File: config.mk
export PLATFORM = asap7
export DESIGN_NAME = uart_tx_fifo
export DESIGN_NICKNAME = d
export VERILOG_FILES = /design/src/rtl/mcu_uart_pkg.sv /design/src/rtl/sync_fifo.sv /design/src/rtl/uart_tx_fifo.sv
export SDC_FILE = /design/constraint.sdc
export NUM_CORES = 1
export LEC_CHECK = 0
export BUFFER_PORTS_ARGS = -buffer_cell BUFx2_ASAP7_75t_R
export CORE_MARGIN = 1.2
export CORE_UTILIZATION = 55
export CORNER = WC
export CTS_BUF_LIST = BUFx16f_ASAP7_75t_R
export DETAILED_ROUTE_END_ITERATION = 10
export PLACE_DENSITY = 0.77
export SLEW_MARGIN = 20
export SYNTH_ARGS = -nofsm -noshare
export SYNTH_HDL_FRONTEND = slang
export SYNTH_SLANG_ARGS = --single-unit
File: constraint.sdc
# times in ps, capacitances in fF
create_clock -name clock -period 535 [get_ports clock]
set_input_delay 26.75 -clock clock [delete_from_list [all_inputs] [get_ports clock]]
set_output_delay 26.75 -clock clock [all_outputs]
set_load 2 [all_outputs]
File: src/rtl/mcu_uart_pkg.sv
// Shared types and constants for the MCU UART transmit path.
package mcu_uart_pkg;

   typedef enum logic [1:0] {
      IDLE,
      START,
      DATA,
      STOP
   } uart_tx_state_t;

   localparam int unsigned UART_DATA_BITS   = 8;
   localparam int unsigned UART_FRAME_BITS  = 10;
   localparam int unsigned DEFAULT_BAUD_DIV = 217;

endpackage

File: src/rtl/sync_fifo.sv
// Single-clock FIFO with push/pop/clear. The registered level is the only full/empty source;
// pointers simply wrap because DEPTH is a power of two.
module sync_fifo #(
   parameter int unsigned WIDTH = 8,
   parameter int unsigned DEPTH = 8
) (
   input  logic                     clk,
   input  logic                     rst_n,
   input  logic                     push,
   input  logic [WIDTH-1:0]         wdata,
   input  logic                     pop,
   input  logic                     clear,
   output logic [WIDTH-1:0]         rdata,
   output logic [$clog2(DEPTH):0]   level
);

   localparam int unsigned PTR_W = $clog2(DEPTH);
   localparam int unsigned LVL_W = PTR_W + 1;
   localparam logic [LVL_W-1:0] FULL_LVL = LVL_W'(DEPTH);

   logic [WIDTH-1:0] mem_q [DEPTH];
   logic [PTR_W-1:0] wr_ptr_q, wr_ptr_d;
   logic [PTR_W-1:0] rd_ptr_q, rd_ptr_d;
   logic [LVL_W-1:0] level_q, level_d;
   logic             push_ok, pop_ok;

   // A clear in the same cycle wins over both push and pop.
   assign push_ok = push & (level_q != FULL_LVL) & ~clear;
   assign pop_ok  = pop & (level_q != '0) & ~clear;

   assign rdata = mem_q[rd_ptr_q];
   assign level = level_q;

   // Next-state for pointers and level.
   always_comb begin
      wr_ptr_d = wr_ptr_q;
      rd_ptr_d = rd_ptr_q;
      level_d  = level_q;
      if (clear) begin
         wr_ptr_d = '0;
         rd_ptr_d = '0;
         level_d  = '0;
      end else begin
         if (push_ok) wr_ptr_d = wr_ptr_q + 1'b1;
         if (pop_ok)  rd_ptr_d = rd_ptr_q + 1'b1;
         if (push_ok && !pop_ok) level_d = level_q + 1'b1;
         if (pop_ok && !push_ok) level_d = level_q - 1'b1;
      end
   end

   // Pointer and level registers.
   always_ff @(posedge clk or negedge rst_n) begin
      if (!rst_n) begin
         wr_ptr_q <= '0;
         rd_ptr_q <= '0;
         level_q  <= '0;
      end else begin
         wr_ptr_q <= wr_ptr_d;
         rd_ptr_q <= rd_ptr_d;
         level_q  <= level_d;
      end
   end

   // Storage array; contents need no reset because level gates every read.
   always_ff @(posedge clk) begin
      if (push_ok) mem_q[wr_ptr_q] <= wdata;
   end

endmodule

File: src/rtl/uart_tx_fifo.sv
// Buffered 8N1 UART transmitter: bytes are queued in a small FIFO and serialised LSB-first.
module uart_tx_fifo
   import mcu_uart_pkg::*;
#(
   parameter int unsigned BAUD_DIV   = DEFAULT_BAUD_DIV,
   parameter int unsigned FIFO_DEPTH = 8
) (
   input  logic                          clock,
   input  logic                          reset_n,
   input  logic                          wr_valid,
   input  logic [7:0]                    wr_data,
   output logic                          wr_ready,
   input  logic                          tx_enable,
   input  logic                          fifo_clear,
   output logic [$clog2(FIFO_DEPTH):0]   fifo_level,
   output logic                          tx_busy,
   output logic                          uart_tx_output
);

   localparam int unsigned LVL_W = $clog2(FIFO_DEPTH) + 1;
   localparam logic [LVL_W-1:0] FULL_LVL  = LVL_W'(FIFO_DEPTH);
   localparam logic [15:0]      BAUD_LAST = 16'(BAUD_DIV - 1);
   localparam logic [2:0]       LAST_BIT  = 3'(UART_DATA_BITS - 1);

   uart_tx_state_t state_q, state_d;
   logic [15:0]    baud_q, baud_d;
   logic [2:0]     bit_q, bit_d;
   logic [7:0]     shift_q, shift_d;
   logic           tx_q, tx_d;
   logic           busy_q, busy_d;

   logic           push, pop, can_start, baud_end;
   logic [7:0]     fifo_rdata;

   // Full blocks writes even if a pop happens in the same cycle; clear blocks them too.
   assign wr_ready = (fifo_level != FULL_LVL) & ~fifo_clear;
   assign push     = wr_valid & wr_ready;

   // A pending clear flushes the queue, so never start a frame from it in that cycle.
   assign can_start = tx_enable & (fifo_level != '0) & ~fifo_clear;
   assign baud_end  = (baud_q == BAUD_LAST);

   assign tx_busy        = busy_q;
   assign uart_tx_output = tx_q;

   sync_fifo #(
      .WIDTH (8),
      .DEPTH (FIFO_DEPTH)
   ) u_fifo (
      .clk   (clock),
      .rst_n (reset_n),
      .push  (push),
      .wdata (wr_data),
      .pop   (pop),
      .clear (fifo_clear),
      .rdata (fifo_rdata),
      .level (fifo_level)
   );

   // Frame sequencing: next state, baud/bit counters, shift register and line level.
   always_comb begin
      state_d = state_q;
      baud_d  = baud_q + 16'd1;
      bit_d   = bit_q;
      shift_d = shift_q;
      tx_d    = tx_q;
      busy_d  = busy_q;
      pop     = 1'b0;
      unique case (state_q)
         IDLE: begin
            baud_d = '0;
            if (can_start) begin
               pop     = 1'b1;
               shift_d = fifo_rdata;
               tx_d    = 1'b0;
               busy_d  = 1'b1;
               state_d = START;
            end
         end
         START: begin
            if (baud_end) begin
               baud_d  = '0;
               bit_d   = '0;
               tx_d    = shift_q[0];
               state_d = DATA;
            end
         end
         DATA: begin
            if (baud_end) begin
               baud_d = '0;
               if (bit_q == LAST_BIT) begin
                  tx_d    = 1'b1;
                  state_d = STOP;
               end else begin
                  bit_d   = bit_q + 3'd1;
                  shift_d = {1'b0, shift_q[7:1]};
                  tx_d    = shift_q[1];
               end
            end
         end
         STOP: begin
            if (baud_end) begin
               baud_d = '0;
               if (can_start) begin
                  // Back-to-back frame: go straight to START with no idle gap.
                  pop     = 1'b1;
                  shift_d = fifo_rdata;
                  tx_d    = 1'b0;
                  state_d = START;
               end else begin
                  busy_d  = 1'b0;
                  state_d = IDLE;
               end
            end
         end
         default: begin
            baud_d  = '0;
            tx_d    = 1'b1;
            busy_d  = 1'b0;
            state_d = IDLE;
         end
      endcase
   end

   // Transmit state registers; reset returns the line high immediately.
   always_ff @(posedge clock or negedge reset_n) begin
      if (!reset_n) begin
         state_q <= IDLE;
         baud_q  <= '0;
         bit_q   <= '0;
         shift_q <= '0;
         tx_q    <= 1'b1;
         busy_q  <= 1'b0;
      end else begin
         state_q <= state_d;
         baud_q  <= baud_d;
         bit_q   <= bit_d;
         shift_q <= shift_d;
         tx_q    <= tx_d;
         busy_q  <= busy_d;
      end
   end

endmodule
# Word level (Yosys, flattened, before mapping)
# Memories as Yosys holds them, arrays and structs flattened.
# Cells that the tools add are included.
# classes
reduce_logical,18
bitwise,9
muxes,40
addsub,6
n_eq_ne,13
# ops
op,count
2-to-1 mux 8 bit,4
one-hot mux 16 bit (2 select lines),1
one-hot mux 8 bit (3 select lines),1
2-to-1 mux 3 bit,7
"adder 16 x 1 -> 16 bit, second input constant",1
"equality test 16 x 8 -> 1 bit, second input constant",1
2-to-1 mux 16 bit,1
"inequality test 2 bit, second input constant",7
2-to-1 mux 1 bit,13
2-to-1 mux 4 bit,3
AND reduction 4 bit,3
2-to-1 mux 2 bit,5
"adder 3 x 1 -> 3 bit, second input constant",3
AND 1 bit,8
one-hot mux 2 bit (4 select lines),1
nonzero test 2 bit,4
one-hot mux 3 bit (2 select lines),1
nonzero test 3 bit,2
AND reduction 5 bit,1
"adder 4 x 1 -> 4 bit, second input constant",1
"equality test 2 bit, second input constant",2
"inequality test 4 bit, second input constant",1
one-hot mux 1 bit (2 select lines),2
one-hot mux 1 bit (4 select lines),1
other kinds (10),12
# word_totals
memories,1
input_bits,13
reg_bits,41
elab_cells,96
mem_bits_rw,64
# memory_table
memory,words,word_bits,rd,rd_ports_with_merged_regs,wr,line,source
u_fifo.mem_q,8,8,1,0,1,sync_fifo.sv:21,logic [WIDTH-1:0] mem_q [DEPTH];

# Depth between registers and ports, before layout
# depth
depth_word,13
ltp_mapped,10

# Cells and area by module
# A second synthesis with hierarchy kept.
# unflattened
cells_unflattened,642
hier_area_um2,82.639
# by_module_without_submodules
mod,instances,area_each_um2,cells_each
sync_fifo,1,57.081,465
uart_tx_fifo,1,25.559,177

# Worst setup path after synthesis
# Ideal clock, no wire load.
# synth_path
kind,flip-flop to flip-flop
startpoint,register baud_q[0]
endpoint,register baud_q[15]
t_required_ps,501.7
period_less_slack_ps,608.6
setup_ps,33.3
arrival_time_ps,575.3
path_buffers,0
path_stages_with_launch,8
path_slack_ps,-73.6
path_cell_list,DFFASRHQNx1 > OR5x2 > OR5x2 > OR3x1 > OR3x1 > OR3x1 > XOR2x2 > AND2x4
# synth_between
elab_chain_len,3
word_cells_on_any_way,4
classes_between,add/sub: 1; eq/ne: 1; mux: 2
# synth_lines
item,line,source
"start, declared",uart_tx_fifo.sv:26,"logic [15:0] baud_q, baud_d;"
"start signal, assigned",uart_tx_fifo.sv:136,baud_q <= baud_d;
adder 16 x 1 -> 16 bit / equality test 16 x 8 -> 1 bit (equally long branches),"uart_tx_fifo.sv:63, uart_tx_fifo.sv:41",
2-to-1 mux 16 bit *,"uart_tx_fifo.sv:81, uart_tx_fifo.sv:89, uart_tx_fifo.sv:102",
one-hot mux 16 bit (2 select lines) *,uart_tx_fifo.sv:69,unique case (state_q)
named net baud_d[15],uart_tx_fifo.sv:26,
# Mark *: on every way through the listed nets, which the timed path passes. The rest lies on a longest branch.
# A chain may end at the register's enable or synchronous reset.

# Worst setup path after layout
# layout_path
startpoint,register baud_q[1]
endpoint,register baud_q[15]
# Same word-level chain as after synthesis.

==> impl_results.md <==
* Kind of end point of the critical path: register
* Worst min path class: input pin to register
* RSZ-0062 raised after global routing: yes
* NumNets Final at around 640
* Effective utilization at floorplan at 57.2%
* Post-cts sizing count at 0
* Via count at 5103
* Max-slew violation total from the final report at 0
* Fmax at 1860 MHz
* Status: finished, violations left
* # rows at 42
* Non-Filler Instances at 719
* Fin crit share at 100%
* Worst VDD drop at 0.00310 V
* Adder-cell share of the synthesized area at 0.270%
* Final count of hold timing violations at 0
* Crit-path max FO at 4
* Largest net degree at the start of global routing at 31
* Clock transition at path regs at roughly 20 ps
* Ys flop type: DFFHQNx1
* CTS Buffer Depth at 2
* Post-synthesis simple-gate area fraction at 24.6%
* Num CTS Buffers at 9
* Crit start category: register
* Synth Cell Area at 75.7 um2
* Vias in the first global route at about 4700
* Drt pass-1 iters at 4
* Worst slew pin tran at approximately 190 ps
* Worst EP arrival at 571 ps
* DR WL/cell at 1.85 um
* Final setup vio count at 1
* Routed vias/inst at 7.10
* Placed cells at 700
* H-tree depth at 3
* Relative slew margins at 40.8%
* PD cells at 6870 nW/um2
* RePlAce Congestion at 0.552
* Final Skew at between 6 and 7 ps
* Ys Warns at 1
* DRC at 0
* WHS at 6.55 ps
* Seq cells post-synth at 105
* Clk Latency, worst-skew pair at 69 ps
* CTS Sinks at 105
* Main combinational cell family by area after synthesis: simple AND/OR/NAND/NOR gates
* Sequential cell area at 34.2 um2
* Post-Syn Area per Cell at between 0.1 and 0.15 um2
* Comb pwr share at 28.0%
* Pleak at ~1000 nW
* FFs w/ async S/R, synth at 39.0%
* Max Cap Viol at 0
* GR Overflow Total at 0
* Part of the Yosys area used for sequential elements at 45.2%
* PortBufs at 19
* Min Clock Period, post-route at 536 ps
* Post-route ant nets at 0
* Layout Area Growth over Synthesis at 13.2%
* Global-route wire length before repair at about 2.2 mm
* Chip width at 14.1 um
* Core ar. at roughly 130 um2
* TritonCTS clock tree: built
* Area of the multi-input gates at ~37 um2
* Clk root buf: BUFx16f
* Post-DP HPWL at 947 um
* Sw frac at around 30%
* Boundary Pins at 20
* Chip Height at 14.1 um
* ANT cells at 0
* Net Sw Power at 0.176 mW
* WL final at between 1 and 1.5 mm
* TNS Setup at -1.29 ps
* Failing checks: setup timing
* Tot GR Track Use at ~8.5%
* CP required at 570 ps
* Count of cell types in the netlist at 30
* Fillers at around 660
* Post-synthesis compound-gate area fraction at 22.8%
* Seq pwr share at between 40% and 50%
* XOR/XNOR Fraction of Synth Area at 1.91%
* Clock share of power at 30.6%
* Full die area at 200 um2
* P_int at 0.412 mW
* Cells after synthesis at 559
* Crit path kind: register to register
* Layout cell share with drive strength beyond 1 at between 20 and 30%
* Final worst setup slack at -1.29 ps
* Initial DRC count at 88
[sequential cells by signal, indices dropped and copies added, names as in the netlist]
signal and flops:
state_q 2, u_fifo.level 4, uart_tx_output 1, u_fifo.mem_q 64, u_fifo.rd_ptr_q 3, baud_q 16
bit_q 3, u_fifo.wr_ptr_q 3, tx_busy 1, shift_q 8
[routing by layer]
layer / vias to the layer above / track usage, % / wire length [um]
M4: 26 / 2.62 / 117
M1: 1991 / - / -
M6: 0 / 0 / 0
M5: 0 / 1.66 / 23
M2: 2827 / 19.0 / 503
M7: - / 0 / 0
M3: 259 / 17.9 / 687
[through the flow]
| stage | area [um2] | utilization, % | setup slack (ps) | total power [mW] |
|---|---|---|---|---|
| after floorplan | 77.4 | - | -55.1 | 0.387 |
| after global placement | 81.3 | 61.5 | 10.7 | 0.408 |
| after detailed placement | 81.3 | 61.5 | 4.93 | 0.412 |
| after CTS | 85.5 | 64.7 | 0.720 | 0.591 |
| after global routing | 85.7 | 64.8 | -10.7 | 0.607 |
| final | 85.7 | 64.8 | -1.29 | 0.589 |
[critical path: stages (launching register included)]
cell and delay (ps):
DFFASRHQNx1 102, OR5x2 91, OR5x2 78, OR3x1 50, OR3x1 48, OR3x1 53, XOR2x2 54, AND2x4 27
[path summary, 6_finish.rpt]
kind / to / cells past startpoint / startpoint / slack, ps
setup / recovery: baud_q[15] / 7 / baud_q[1] / -1
hold / removal: u_fifo.mem_q[3][2] / 3 / wr_data[2] / 7
setup reg to reg: baud_q[15] / 7 / baud_q[1] / -1
hold reg to reg: u_fifo.mem_q[3][6] / 1 / u_fifo.mem_q[3][6] / 78
max in group asynchronous: shift_q[1] / 3 / reset_n / 377
min in group asynchronous: baud_q[14] / 2 / reset_n / 18
[timing repair]
item / in CTS / in global routing
hold buffers: 1 / 0
setup buffers: 0 / 2
endpoints found under the hold margin: 26 / 0
endpoints found under the setup margin: 0 / 2
[layout make-up]
class / count / share of cell area, %
multi-input cells: 389 / 43.8
flip-flops and latches: 105 / 39.9
repair buffers: 59 / 5.21
clock buffers: 10 / 3.74
well taps: 84 / 2.86
tie cells: 41 / 2.09
inverters: 25 / 1.28
clock inverters: 6 / 1.14
[power groups by stage]
stage          Combinational [mW]  Sequential, mW  Clock, mW
6_report                    0.165           0.244      0.180
2_1_floorplan               0.142           0.245          0
3_5_place_dp                0.164           0.248          0
3_3_place_gp                0.161           0.247          0
5_1_grt                     0.173           0.246      0.188
4_1_cts                     0.165           0.244      0.182
[synth_stat cells (18+ instances only)]
| cell type | n | area, um2 |
|---|---|---|
| OR3x1 | 18 | 1.57 |
| NAND2x1 | 48 | 4.20 |
| OA21x2 | 31 | 3.16 |
| DFFHQNx1 | 64 | 18.7 |
| DFFASRHQNx1 | 41 | 15.5 |
| NOR2x1 | 53 | 4.64 |
| AND3x1 | 21 | 1.84 |
| OA211x2 | 21 | 2.45 |
| AND2x2 | 31 | 2.71 |
| AO21x1 | 90 | 7.87 |
| BUFx2 | 39 | 2.84 |
| INVx1 | 25 | 1.09 |
[cell usage in the layout (no fill, tap or decap), types with 10 or more instances in the layout]
cell	instances
OAI21x1	11
AO21x1	90
NOR2x1	53
DFFASRHQNx1	41
BUFx16f	10
TIEHIx1	41
AOI21x1	16
OR3x1	18
DFFHQNx1	64
BUFx2	52
OA21x2	31
OA211x2	21
AND3x1	21
NAND2x1	48
OR2x2	14
INVx1	27
AND2x2	31
[kinds of logic after synthesis]
group,after synthesis
XOR/XNOR,9
AND/OR/NAND/NOR,206
buffers and inverters,64
flip-flops,105
adder cells (fa/ha/maj),1
other,1
AO/OA/AOI/OAI,173
Power figures use the tool's default switching activity.
